===== src/rtl/board_pkg.sv =====
// board_pkg: shared board-level FSM state type and default timing constants
package board_pkg;

    typedef enum logic [1:0] {
        IDLE,
        PRESSED,
        REPEAT,
        WAIT_RELEASE
    } step_state_t;

    localparam int STEP_SYNC_STAGES   = 2;
    localparam int STEP_HOLD_CYCLES   = 5000;
    localparam int STEP_REPEAT_CYCLES = 1000;

    function automatic int step_cnt_width(input int hold, input int rep);
        return $clog2((hold > rep ? hold : rep) + 1);
    endfunction

endpackage


===== src/rtl/sync_chain.sv =====
// sync_chain: STAGES-deep flop synchronizer for one asynchronous bit
module sync_chain #(
    parameter int STAGES = 2
) (
    input  logic clk,
    input  logic rst_n,
    input  logic d_i,
    output logic q_o
);

    logic [STAGES-1:0] sync_q;

    // shift the asynchronous level in, one flop per stage
    always_ff @(posedge clk or negedge rst_n) begin
        if (!rst_n) sync_q <= '0;
        else        sync_q <= {sync_q[STAGES-2:0], d_i};
    end

    assign q_o = sync_q[STAGES-1];

endmodule


===== src/rtl/step_pulse_gen.sv =====
// step_pulse_gen: single-step strobe from a button; define STEP_AUTOREPEAT_EN for hold-to-repeat
module step_pulse_gen
    import board_pkg::*;
#(
    parameter int SYNC_STAGES   = STEP_SYNC_STAGES,
    parameter int HOLD_CYCLES   = STEP_HOLD_CYCLES,
    parameter int REPEAT_CYCLES = STEP_REPEAT_CYCLES
) (
    input  logic       clk,
    input  logic       rst_n,
    input  logic       debounced_button,
    input  logic       enable,
    output logic       step_pulse,
    output logic       held,
    output logic [7:0] press_count
);

    if (SYNC_STAGES < 2 || SYNC_STAGES > 4) begin : g_bad_sync
        $error("step_pulse_gen: SYNC_STAGES must be 2..4");
    end
    if (HOLD_CYCLES < 2 || REPEAT_CYCLES < 2) begin : g_bad_timing
        $error("step_pulse_gen: HOLD_CYCLES and REPEAT_CYCLES must be >= 2");
    end

    logic        btn_s;
    step_state_t state_q, state_d;
    logic        fire_q, fire_d;
    logic        step_pulse_q, step_pulse_d;
    logic [7:0]  press_count_q, press_count_d;

`ifdef STEP_AUTOREPEAT_EN
    localparam int CNT_W = step_cnt_width(HOLD_CYCLES, REPEAT_CYCLES);
    localparam logic [CNT_W-1:0] HOLD_LAST   = CNT_W'(HOLD_CYCLES - 1);
    localparam logic [CNT_W-1:0] REPEAT_LAST = CNT_W'(REPEAT_CYCLES - 1);
    logic [CNT_W-1:0] cnt_q, cnt_d;
`endif

    sync_chain #(.STAGES(SYNC_STAGES)) u_sync (
        .clk   (clk),
        .rst_n (rst_n),
        .d_i   (debounced_button),
        .q_o   (btn_s)
    );

    // next state; fire_d marks a transition that earns a strobe one cycle later
    always_comb begin
        state_d = state_q;
        fire_d  = 1'b0;
`ifdef STEP_AUTOREPEAT_EN
        cnt_d   = '0;
`endif
        if (!enable) begin
            state_d = btn_s ? WAIT_RELEASE : IDLE;
        end else begin
            case (state_q)
                IDLE: begin
                    state_d = btn_s ? PRESSED : IDLE;
                    fire_d  = btn_s;
                end
`ifdef STEP_AUTOREPEAT_EN
                PRESSED: begin
                    state_d = !btn_s ? IDLE : (cnt_q == HOLD_LAST) ? REPEAT : PRESSED;
                    fire_d  = btn_s && cnt_q == HOLD_LAST;
                    cnt_d   = (btn_s && cnt_q != HOLD_LAST) ? cnt_q + CNT_W'(1) : '0;
                end
                REPEAT: begin
                    state_d = btn_s ? REPEAT : IDLE;
                    fire_d  = btn_s && cnt_q == REPEAT_LAST;
                    cnt_d   = (btn_s && cnt_q != REPEAT_LAST) ? cnt_q + CNT_W'(1) : '0;
                end
`else
                PRESSED: state_d = btn_s ? PRESSED : IDLE;
`endif
                WAIT_RELEASE: state_d = btn_s ? WAIT_RELEASE : IDLE;
                default:      state_d = IDLE;
            endcase
        end
    end

    assign step_pulse_d  = fire_q && enable && (state_q == PRESSED || state_q == REPEAT);
    assign press_count_d = press_count_q + 8'(step_pulse_d);

    // state, strobe and counters; reset clears everything immediately
    always_ff @(posedge clk or negedge rst_n) begin
        if (!rst_n) begin
            state_q       <= IDLE;
            fire_q        <= 1'b0;
            step_pulse_q  <= 1'b0;
            press_count_q <= '0;
`ifdef STEP_AUTOREPEAT_EN
            cnt_q         <= '0;
`endif
        end else begin
            state_q       <= state_d;
            fire_q        <= fire_d;
            step_pulse_q  <= step_pulse_d;
            press_count_q <= press_count_d;
`ifdef STEP_AUTOREPEAT_EN
            cnt_q         <= cnt_d;
`endif
        end
    end

    assign step_pulse  = step_pulse_q;
    assign held        = state_q == PRESSED || state_q == REPEAT;
    assign press_count = press_count_q;

endmodule


===== config.mk =====
export PLATFORM = ihp-sg13g2
export DESIGN_NAME = step_pulse_gen
export DESIGN_NICKNAME = d
export VERILOG_FILES = /design/src/rtl/board_pkg.sv /design/src/rtl/sync_chain.sv /design/src/rtl/step_pulse_gen.sv
export SDC_FILE = /design/constraint.sdc
export NUM_CORES = 1
export LEC_CHECK = 0
export BUFFER_PORTS_ARGS = -buffer_cell sg13g2_buf_2
export CAP_MARGIN = 20
export CORE_AREA = 22 22 85 88
export CTS_BUF_LIST = sg13g2_buf_2 sg13g2_buf_4 sg13g2_buf_8
export CTS_CLUSTER_DIAMETER = 100
export CTS_CLUSTER_SIZE = 6
export DETAILED_ROUTE_END_ITERATION = 10
export DIE_AREA = 0 0 107 110
export GPL_ROUTABILITY_DRIVEN = 0
export PLACE_DENSITY = 0.43
export SETUP_SLACK_MARGIN = 0.5
export SYNTH_ARGS = -nofsm -noshare
export SYNTH_HDL_FRONTEND = slang
export SYNTH_SLANG_ARGS = --single-unit

===== constraint.sdc =====
create_clock -name clk -period 1.4 [get_ports clk]
set_input_delay 0.21 -clock clk [delete_from_list [all_inputs] [get_ports clk]]
set_output_delay 0.21 -clock clk [all_outputs]
set_load 0.01 [all_outputs]

# After elaboration in Yosys (flattened, before gate mapping)
# Cells that the tools add are included.
# op_classes
addsub,1
n_eq_ne,3
n_mux,6
n_reduce_logical,5
# op_table
operator,count
$add A8 B1 Y8,1
$eq A2 B2 Y1 const B,2
$mux W2,2
$pmux W2 S2,1
$mux W1,3
$eq A2 B1 Y1 const B,1
$logic_and A1 B1 Y1,2
$logic_not A2 Y1,1
$reduce_or A2 Y1,1
$logic_or A1 B1 Y1,1
# word_totals
reg_bits,14
inputBits,4
output_inout_bits,10
elab_cells,20

# Longest topological paths before layout
# Gate-level depths: netlist of run 1.
# logic_depth
word_depth,4
depth_mapped,3

# By module
# Synthesis of run 1 repeated with hierarchy kept, for this count alone.
# unflattened
cells_unflattened,47
area_unflattened_um2,1007.0
# modules_own_cells
mod,n_inst,cells_per_inst,area_per_inst_um2
step_pulse_gen,1,45,909.0
sync_chain,1,2,98.0

# Least setup slack after synthesis of run 1
# Ideal clock, no wire load.
# synth_timing
path_kind,reg-to-reg
start,register press_count_q[1] (netlist: press_count[1])
end,register press_count_q[7] (netlist: press_count[7])
setup_time_ns,0.124
arrival_ns,0.754
required_time_ns,1.276
path_slack_ns,0.522
path_stages_with_launch,4
path_buffers,0
path_cell_list,dfrbpq_1 -> nand4_1 -> nor4_1 -> xor2_1
# synth_via
elab_chain_len,1
# synth_rtl
item,line_no,source
start: declaration,step_pulse_gen.sv:29,"logic [7:0] press_count_q, press_count_d;"
start signal: assignment,step_pulse_gen.sv:97,press_count_q <= press_count_d;
$add A8 B1 Y8,step_pulse_gen.sv:81,assign press_count_d = press_count_q + 8'(step_pulse_d);
via press_count_d[7],step_pulse_gen.sv:29,
# The timed path passes the listed nets, and every way through them passes these cells.

# Worst setup path in the final report of run 1
# layout_timing
start,register state_q[1]
end,register press_count_q[5] (netlist: press_count[5])
# layout_via
elab_chain_len,4
word_cells_on_any_way,5
# layout_rtl
item,line_no,source
start: declaration,step_pulse_gen.sv:26,"step_state_t state_q, state_d;"
start signal: assignment,step_pulse_gen.sv:94,state_q <= state_d;
$eq A2 B1 Y1 or $eq A2 B2 Y1 (tied branches),step_pulse_gen.sv:80,assign step_pulse_d = fire_q && enable && (state_q == PRESSED || state_q == REPEAT);
$logic_or A1 B1 Y1 *,step_pulse_gen.sv:80,
$logic_and A1 B1 Y1 *,step_pulse_gen.sv:80,
$add A8 B1 Y8 *,step_pulse_gen.sv:81,
via press_count_d[5],step_pulse_gen.sv:29,
# The timed path passes the listed nets; every way through them passes the cells marked *.

==> results of run 1 <==
==> how the worst max path moves through the flow <==
stage                     slack, ns            from        endpoint  depth (start not counted)
after CTS                      0.51      state_q[0]  press_count[7]                          4
final                          0.57      state_q[1]  press_count[5]                          4
after global routing           0.49      state_q[1]            held                          3
after detailed placement       0.37          enable  press_count[7]                          4
after global placement         0.39          enable  press_count[7]                          4
after floorplan                0.52  press_count[1]  press_count[7]                          3
==> critical path, stage by stage, from the launching register on <==
cell and delay, ns:
dfrbpq_2 0.20, xnor2_1 0.12, buf_1 0.13, nor4_2 0.16, xor2_1 0.12
==> cell usage after synthesis <==
| cell type | n | area [µm²] |
|---|---|---|
| a21oi_1 | 2 | 18.1 |
| nand2_1 | 3 | 21.8 |
| inv_1 | 7 | 38.1 |
| xor2_1 | 4 | 58.1 |
| nand4_1 | 2 | 21.8 |
| nor3_1 | 4 | 36.3 |
| dfrbpq_1 | 14 | 686 |
| nor2_1 | 3 | 21.8 |
| nor4_1 | 3 | 32.7 |
| xnor2_1 | 5 | 72.6 |
==> metrics by stage <==
| stage | total power [mW] | instance area, µm² | utilization |
|---|---|---|---|
| 2_1_floorplan | 0.683 | 1010 | - |
| 6_report | 0.856 | 1240 | 0.308 |
| 4_1_cts | 0.863 | 1210 | 0.300 |
| 3_5_place_dp | 0.749 | 1150 | 0.284 |
| 5_1_grt | 0.892 | 1240 | 0.308 |
| 3_3_place_gp | 0.749 | 1150 | 0.284 |
==> power by group <==
| part | internal [mW] | total (mW) | switching, mW |
|---|---|---|---|
| logic | 0.0547 | 0.115 | 0.0601 |
| clock network | 0.0430 | 0.114 | 0.0705 |
| registers | 0.598 | 0.627 | 0.0292 |
| total | 0.696 | 0.856 | 0.160 |
==> layout by cell type (no fill, tap or decap), drive strengths merged <==
master and n:
a21oi 2, nand4 2, nor4 3, inv 7
buf 23, nand2 3, nor3 4, xnor2 5
nor2 3, dfrbpq 14, xor2 4
==> area by class of cell <==
class                      count  area, µm²  area share
clock buffer                   3       27.2      0.0219
inverter                       7       38.1      0.0307
multi-input combinational     26        312       0.251
sequential                    14        689       0.555
timing repair buffer          20        176       0.142
==> metal layers <==
| layer | up-vias | wire length (µm) | track usage |
|---|---|---|---|
| Metal1 | 212 | - | - |
| Metal2 | 172 | 810 | 0.0445 |
| Metal3 | 0 | 782 | 0.0385 |
| Metal4 | 0 | 0 | 0 |
| Metal5 | - | 0 | 0 |
==> registers in the layout, indices dropped and copies added (netlist names) <==
register / flops
fire_q: 1
press_count: 8
state_q: 2
step_pulse: 1
u_sync.sync_q: 2
==> repair_timing <==
item | in CTS | in global routing
cloned | 0 | 0
endpoints found under the setup margin | 6 | 7
pin swaps | 2 | 1
resized for setup | 3 | 2
setup buffers | 2 | 2
==> logic make-up (layout without fill, tap and decap cells) <==
group / after synthesis / after routing / share of synthesized area
and+or+nand+nor: 15 / 15 / 0.133
DFF: 14 / 14 / 0.681
xor gates and xnor gates: 9 / 9 / 0.130
buffers and inverters: 7 / 30 / 0.0378
AOI/OAI and AO/OA: 2 / 2 / 0.0180
==> results.txt, run 1 <==
power per cell area: 688 nW/µm²
Max Cap Violations: 0
actual slew at the worst max-slew pin: 0.161 ns
DRT iter0 DRCs: 15
Pre-antenna DRT Iters: 2
CP Data Arrival Time: 0.89 ns
number of vias in the routed layout: 384
DRT Wirelength: 1.59 mm
RSZ-0062 raised after global routing: yes
antenna cells: 0
Synth cell types: 10
Max rail drop VDD: 4.26 mV
cells after synthesis: 47
Worst Hold End: u_sync.sync_q[0]
syn nets: 51
DP Worst Slack: 0.370 ns
core area: 4040 µm²
final setup violating endpoints: 0
share of cells above drive strength 1: 0.314
Starting Density: 0.249
total track usage: 0.0207
DR DRC count: 0
largest net degree at the start of global routing: 8
average vias per placed instance: 5.49
Tightest Hold Check Type: primary input to flip-flop
Die Area: 11800 µm²
reg-to-reg critical path endpoint: press_count[5]
CTS buffer count: 3
Post-Syn Area: 1010 µm²
type of the worst setup path: flip-flop to flip-flop
critical hold path startpoint: debounced_button
IO Port Bufs: 13
RR Startpoint: state_q[1]
Final nets: 76
hold_buf cts: 0
vias in the first global route: 412
worst-skew pair later-pin latency: 0.17 ns
total grt overflow: 0
setup TNS: 0 ns
R2R cell count: 4
max-slew violations: 0
hold_ws: 0.124 ns
initial antenna violation count: 0
PnR worst setup slack: 0.565 ns
leak pwr: 179 nW
CP startpoint kind: flip-flop
final period utilization: 0.596
R2R Setup Slk: 0.57 ns
Max-Slew Margin vs Limit: 0.936
Final HPWL DP: 1.32 mm
critical path fanouts, max: 5
Max Clock Freq: 1200 MHz
Avg WL per Cell: 22.7 µm
Final Skew: 0.00590 ns
Min Clock Period, post-route: 0.835 ns
clk sink count: 14
outcome: complete, no violations
sequential area share after synthesis: 0.681
die width: 107 µm
Setup crit end kind: flip-flop
htree depth: 1
I/O pin count: 14
Die H: 110 µm
synthesized area per cell: 21.4 µm²
# fillers: 277
max-fanout violation count: 0
Hold Crit Depth: 1
Synth Warn #: 1
num tapcells: 0
cell row count: 17
CTS Buffer Depth: 2
Synth Register Bits: 14
CTS tree: done
placed insts: 63
CTS root buf: buf_2
first-pass GRT wire length: 2.51 mm
final instance count without filler cells: 70
CP required: 1.46 ns
post-route ant nets: 0
final hold vios: 0
register clock-pin slew on the reported worst setup and hold paths: 0.07 ns
Synth-to-Final Area Change: 23.4%
Power figures use the tool's default switching activity.
==> run 2, diff against run 1 <==
Settings changed: ABC_AREA from default to 1, PLACE_DENSITY 0.43 to 0.42.
Clock period 1.4 ns to 0.8 ns, I/O delays scaled along.
==> run 2 against run 1 <==
Against the previous run: final area is 28% higher; via count up 7.0%; clock skew barely moved; cell count up 36%; critical endpoint is now press_count[7]; clock power grew 110%; sequential power is 69% higher; synthesized area is 0.90% lower; total power is 86% higher; critical path depth grew 3; largest cell class unchanged; sequential share of layout area down 11 points; clock-buffer cell count increased by 1; the flow now finishes with violations (negative setup slack).
==> results.txt, run 2 <==
final instance count without filler cells: 95 (was 70)
type of the worst setup path: flip-flop to flip-flop (unchanged)
most frequent cell after synthesis: dfrbpq_1 (unchanged)
sequential area share after synthesis: 0.687 (was 0.681)
CP delay by family, top: simple AND/OR/NAND/NOR gates (was XOR/XNOR gates)
Starting Density: 0.247 (was 0.249)
synthesized area per cell: 20.4 µm² (was 21.4 µm²)
final hold vios: 0 (unchanged)
# fillers: 254 (was 277)
first-pass GRT wire length: 2.87 mm (was 2.51 mm)
outcome: finished with violations (was complete, no violations)
max-slew violations: 0 (unchanged)
IO Port Bufs: 13 (unchanged)
antenna cells: 0 (unchanged)
placed insts: 76 (was 63)
CTS root buf: buf_2 (unchanged)
Max-Slew Margin vs Limit: 0.952 (was 0.936)
CTS tree: done (unchanged)
top cells by count, synth: dfrbpq_1 (14), inv_1 (8), nor2_1 (7) (was dfrbpq_1 (14), inv_1 (7), xnor2_1 (5))
Synth cell types: 12 (was 10)
post-route ant nets: 0 (unchanged)
DRT iter0 DRCs: 18 (was 15)
post-synth top area share: 0.687 (was 0.681)
Area contributors post-synth: dfrbpq_1 (69%), nor2_1 (5.1%), inv_1 (4.4%) (was dfrbpq_1 (68%), xnor2_1 (7.2%), xor2_1 (5.8%))
CTS Buffer Depth: 2 (unchanged)
number of vias in the routed layout: 411 (was 384)
core area: 4040 µm² (unchanged)
Die Area: 11800 µm² (unchanged)
CP required: 0.86 ns (was 1.46 ns)
Synth-to-Final Area Change: 59.6% (was 23.4%)
NetSw: 274 µW (was 160 µW)
CP max stage cell: dfrbpq_2 (unchanged)
Crit path buffers/inverters: 1 (unchanged)
htree depth: 1 (unchanged)
clock power share: 0.149 (was 0.133)
Max Cap Violations: 0 (unchanged)
commonest non-fill, non-tap cell in the layout: buf_1 (was buf_2)
crit-path most repeated cell: nor3_2
Final nets: 100 (was 76)
Pre-antenna DRT Iters: 2 (unchanged)
Max rail drop VDD: 3.90 mV (was 4.26 mV)
cell row count: 17 (unchanged)
DRT Wirelength: 1.83 mm (was 1.59 mm)
average vias per placed instance: 4.33 (was 5.49)
Die H: 110 µm (unchanged)
Min Clock Period, post-route: 0.989 ns (was 0.835 ns)
total grt overflow: 0 (unchanged)
largest net degree at the start of global routing: 9 (was 8)
Synth Register Bits: 14 (unchanged)
Seq pwr share: 0.663 (was 0.733)
Max Clock Freq: 1010 MHz (was 1200 MHz)
multi-input logic area: 310 µm² (was 312 µm²)
max FFs per register: 8 (unchanged)
CP startpoint kind: flip-flop (unchanged)
die width: 107 µm (unchanged)
Comb pwr share: 0.188 (was 0.134)
total track usage: 0.0238 (was 0.0207)
Setup crit end kind: flip-flop (unchanged)
hold_ws: 0.0163 ns (was 0.124 ns)
num tapcells: 0 (unchanged)
internal power: 1.32 mW (was 696 µW)
Avg WL per Cell: 19.3 µm (was 22.7 µm)
Final HPWL DP: 1.27 mm (was 1.32 mm)
final setup violating endpoints: 9 (was 0)
Tightest Hold Check Type: primary input to flip-flop (unchanged)
Sw Share: 0.172 (was 0.187)
initial antenna violation count: 0 (unchanged)
CTS buffer count: 3 (unchanged)
max-fanout violation count: 0 (unchanged)
share of cells above drive strength 1: 0.505 (was 0.314)
final period utilization: 1.24 (was 0.596)
Final Skew: 0.00610 ns (was 0.00590 ns)
clk sink count: 14 (unchanged)
syn nets: 53 (was 51)
DR DRC count: 0 (unchanged)
actual slew at the worst max-slew pin: 0.121 ns (was 0.161 ns)
power per cell area: 1000 nW/µm² (was 688 nW/µm²)
CP peak stage delay: 0.21 ns (was 0.20 ns)
failing checks: negative setup slack
Synth Warn #: 1 (unchanged)
PnR worst setup slack: -0.189 ns (was 0.565 ns)
CP Data Arrival Time: 1.05 ns (was 0.89 ns)
Reg area: 704 µm² (was 689 µm²)
I/O pin count: 14 (unchanged)
register clock-pin slew on the reported worst setup and hold paths: 0.08 ns (was 0.07 ns)
Primary FF master, synth: dfrbpq_1 (unchanged)
Post-Syn Area: 998 µm² (was 1010 µm²)
hold_buf cts: 0 (unchanged)
critical path fanouts, max: 3 (was 5)
RSZ-0062 raised after global routing: yes (unchanged)
commonest non-fill, non-tap cells in the layout: buf_1 (20), buf_2 (15), buf_8 (10), dfrbpq_2 (10), inv_1 (6) (was buf_2 (16), dfrbpq_1 (12), inv_1 (7))
vias in the first global route: 485 (was 412)
crit path cell chain: xnor2_1 -> nor3_2 -> nand4_1 -> buf_2 -> nor3_2 -> nand3_1 -> nand2_1 (was xnor2_1 -> buf_1 -> nor4_2 -> xor2_1)
cells after synthesis: 49 (was 47)
leak pwr: 165 nW (was 179 nW)
worst-skew pair later-pin latency: 0.18 ns (was 0.17 ns)
leading area contributor after synthesis: dfrbpq_1 (unchanged)
## run 2: changes by cell type in the layout (fill, tap and decap cells not counted), sizes merged
| cell | previous run | this run |
|---|---|---|
| a21oi | 2 | 3 |
| buf | 23 | 46 |
| inv | 7 | 8 |
| nand2 | 3 | 5 |
| nand3 | 0 | 2 |
| nand4 | 2 | 1 |
| nor2 | 3 | 7 |
| nor2b | 0 | 1 |
| nor3 | 4 | 2 |
| nor4 | 3 | 1 |
| xnor2 | 5 | 3 |
| xor2 | 4 | 2 |
## run 2: stage by stage
step | TNS [ns] | util | total power, mW | instance area [µm²] | setup slack (ns)
3_5_place_dp | -0.670 | 0.308 | 1.24 | 1240 | -0.184
5_1_grt | -1.98 | 0.394 | 1.67 | 1590 | -0.315
4_1_cts | -1.03 | 0.372 | 1.59 | 1500 | -0.213
6_report | -1.11 | 0.394 | 1.59 | 1590 | -0.189
3_3_place_gp | -0.596 | 0.308 | 1.24 | 1240 | -0.166
2_1_floorplan | -0.835 | - | 1.14 | 1020 | -0.240
## run 2: per-layer routing
layer	routed length [µm]	track usage	vias to the layer above	share of wire
Metal2	1040	0.0580	155	0.57
Metal4	0	0	0	0
Metal5	0	0	-	0
Metal3	786	0.0392	0	0.43
Metal1	-	-	256	-
## run 2: timing repair
item,in CTS,in global routing
setup buffers,9,6
gates resized for setup,18,10
endpoints found under the setup margin,30,23
hold endpoints to repair,0,1
pin swaps,1,1
## run 2: power groups by stage
stage	Clock, mW	Combinational, mW	Sequential [mW]
floorplan	0	0.0421	1.09
global placement	0	0.168	1.07
detailed placement	0	0.168	1.07
CTS	0.252	0.282	1.05
global route	0.284	0.328	1.06
finish	0.237	0.299	1.06
## run 2: kinds of logic after synthesis
family                 Yosys count  share of synthesized area
AO/OA/AOI/OAI                    3                     0.0273
flip-flops                      14                      0.687
AND/OR/NAND/NOR                 19                      0.169
buffers and inverters            8                     0.0436
XOR/XNOR                         5                     0.0727
## run 2: layout make-up
| class | instances | area share |
|---|---|---|
| Inverter | 8 | 0.0296 |
| Clock buffer | 4 | 0.0228 |
| Timing Repair Buffer | 42 | 0.311 |
| Multi-Input combinational cell | 27 | 0.195 |
| Sequential cell | 14 | 0.442 |
## run 2: final timing paths
check	startpoint	slack (ns)	endpoint	cells after the start
hold reg to reg	u_sync.sync_q[0]	0.21	u_sync.sync_q[1]	0
min in group asynchronous	rst_n	0.15	press_count[3]	1
setup reg to reg	state_q[1]	-0.19	press_count[7]	7
hold / removal	debounced_button	0.02	u_sync.sync_q[0]	1
max in group asynchronous	rst_n	0.53	state_q[0]	2
setup / recovery	state_q[1]	-0.19	press_count[7]	7
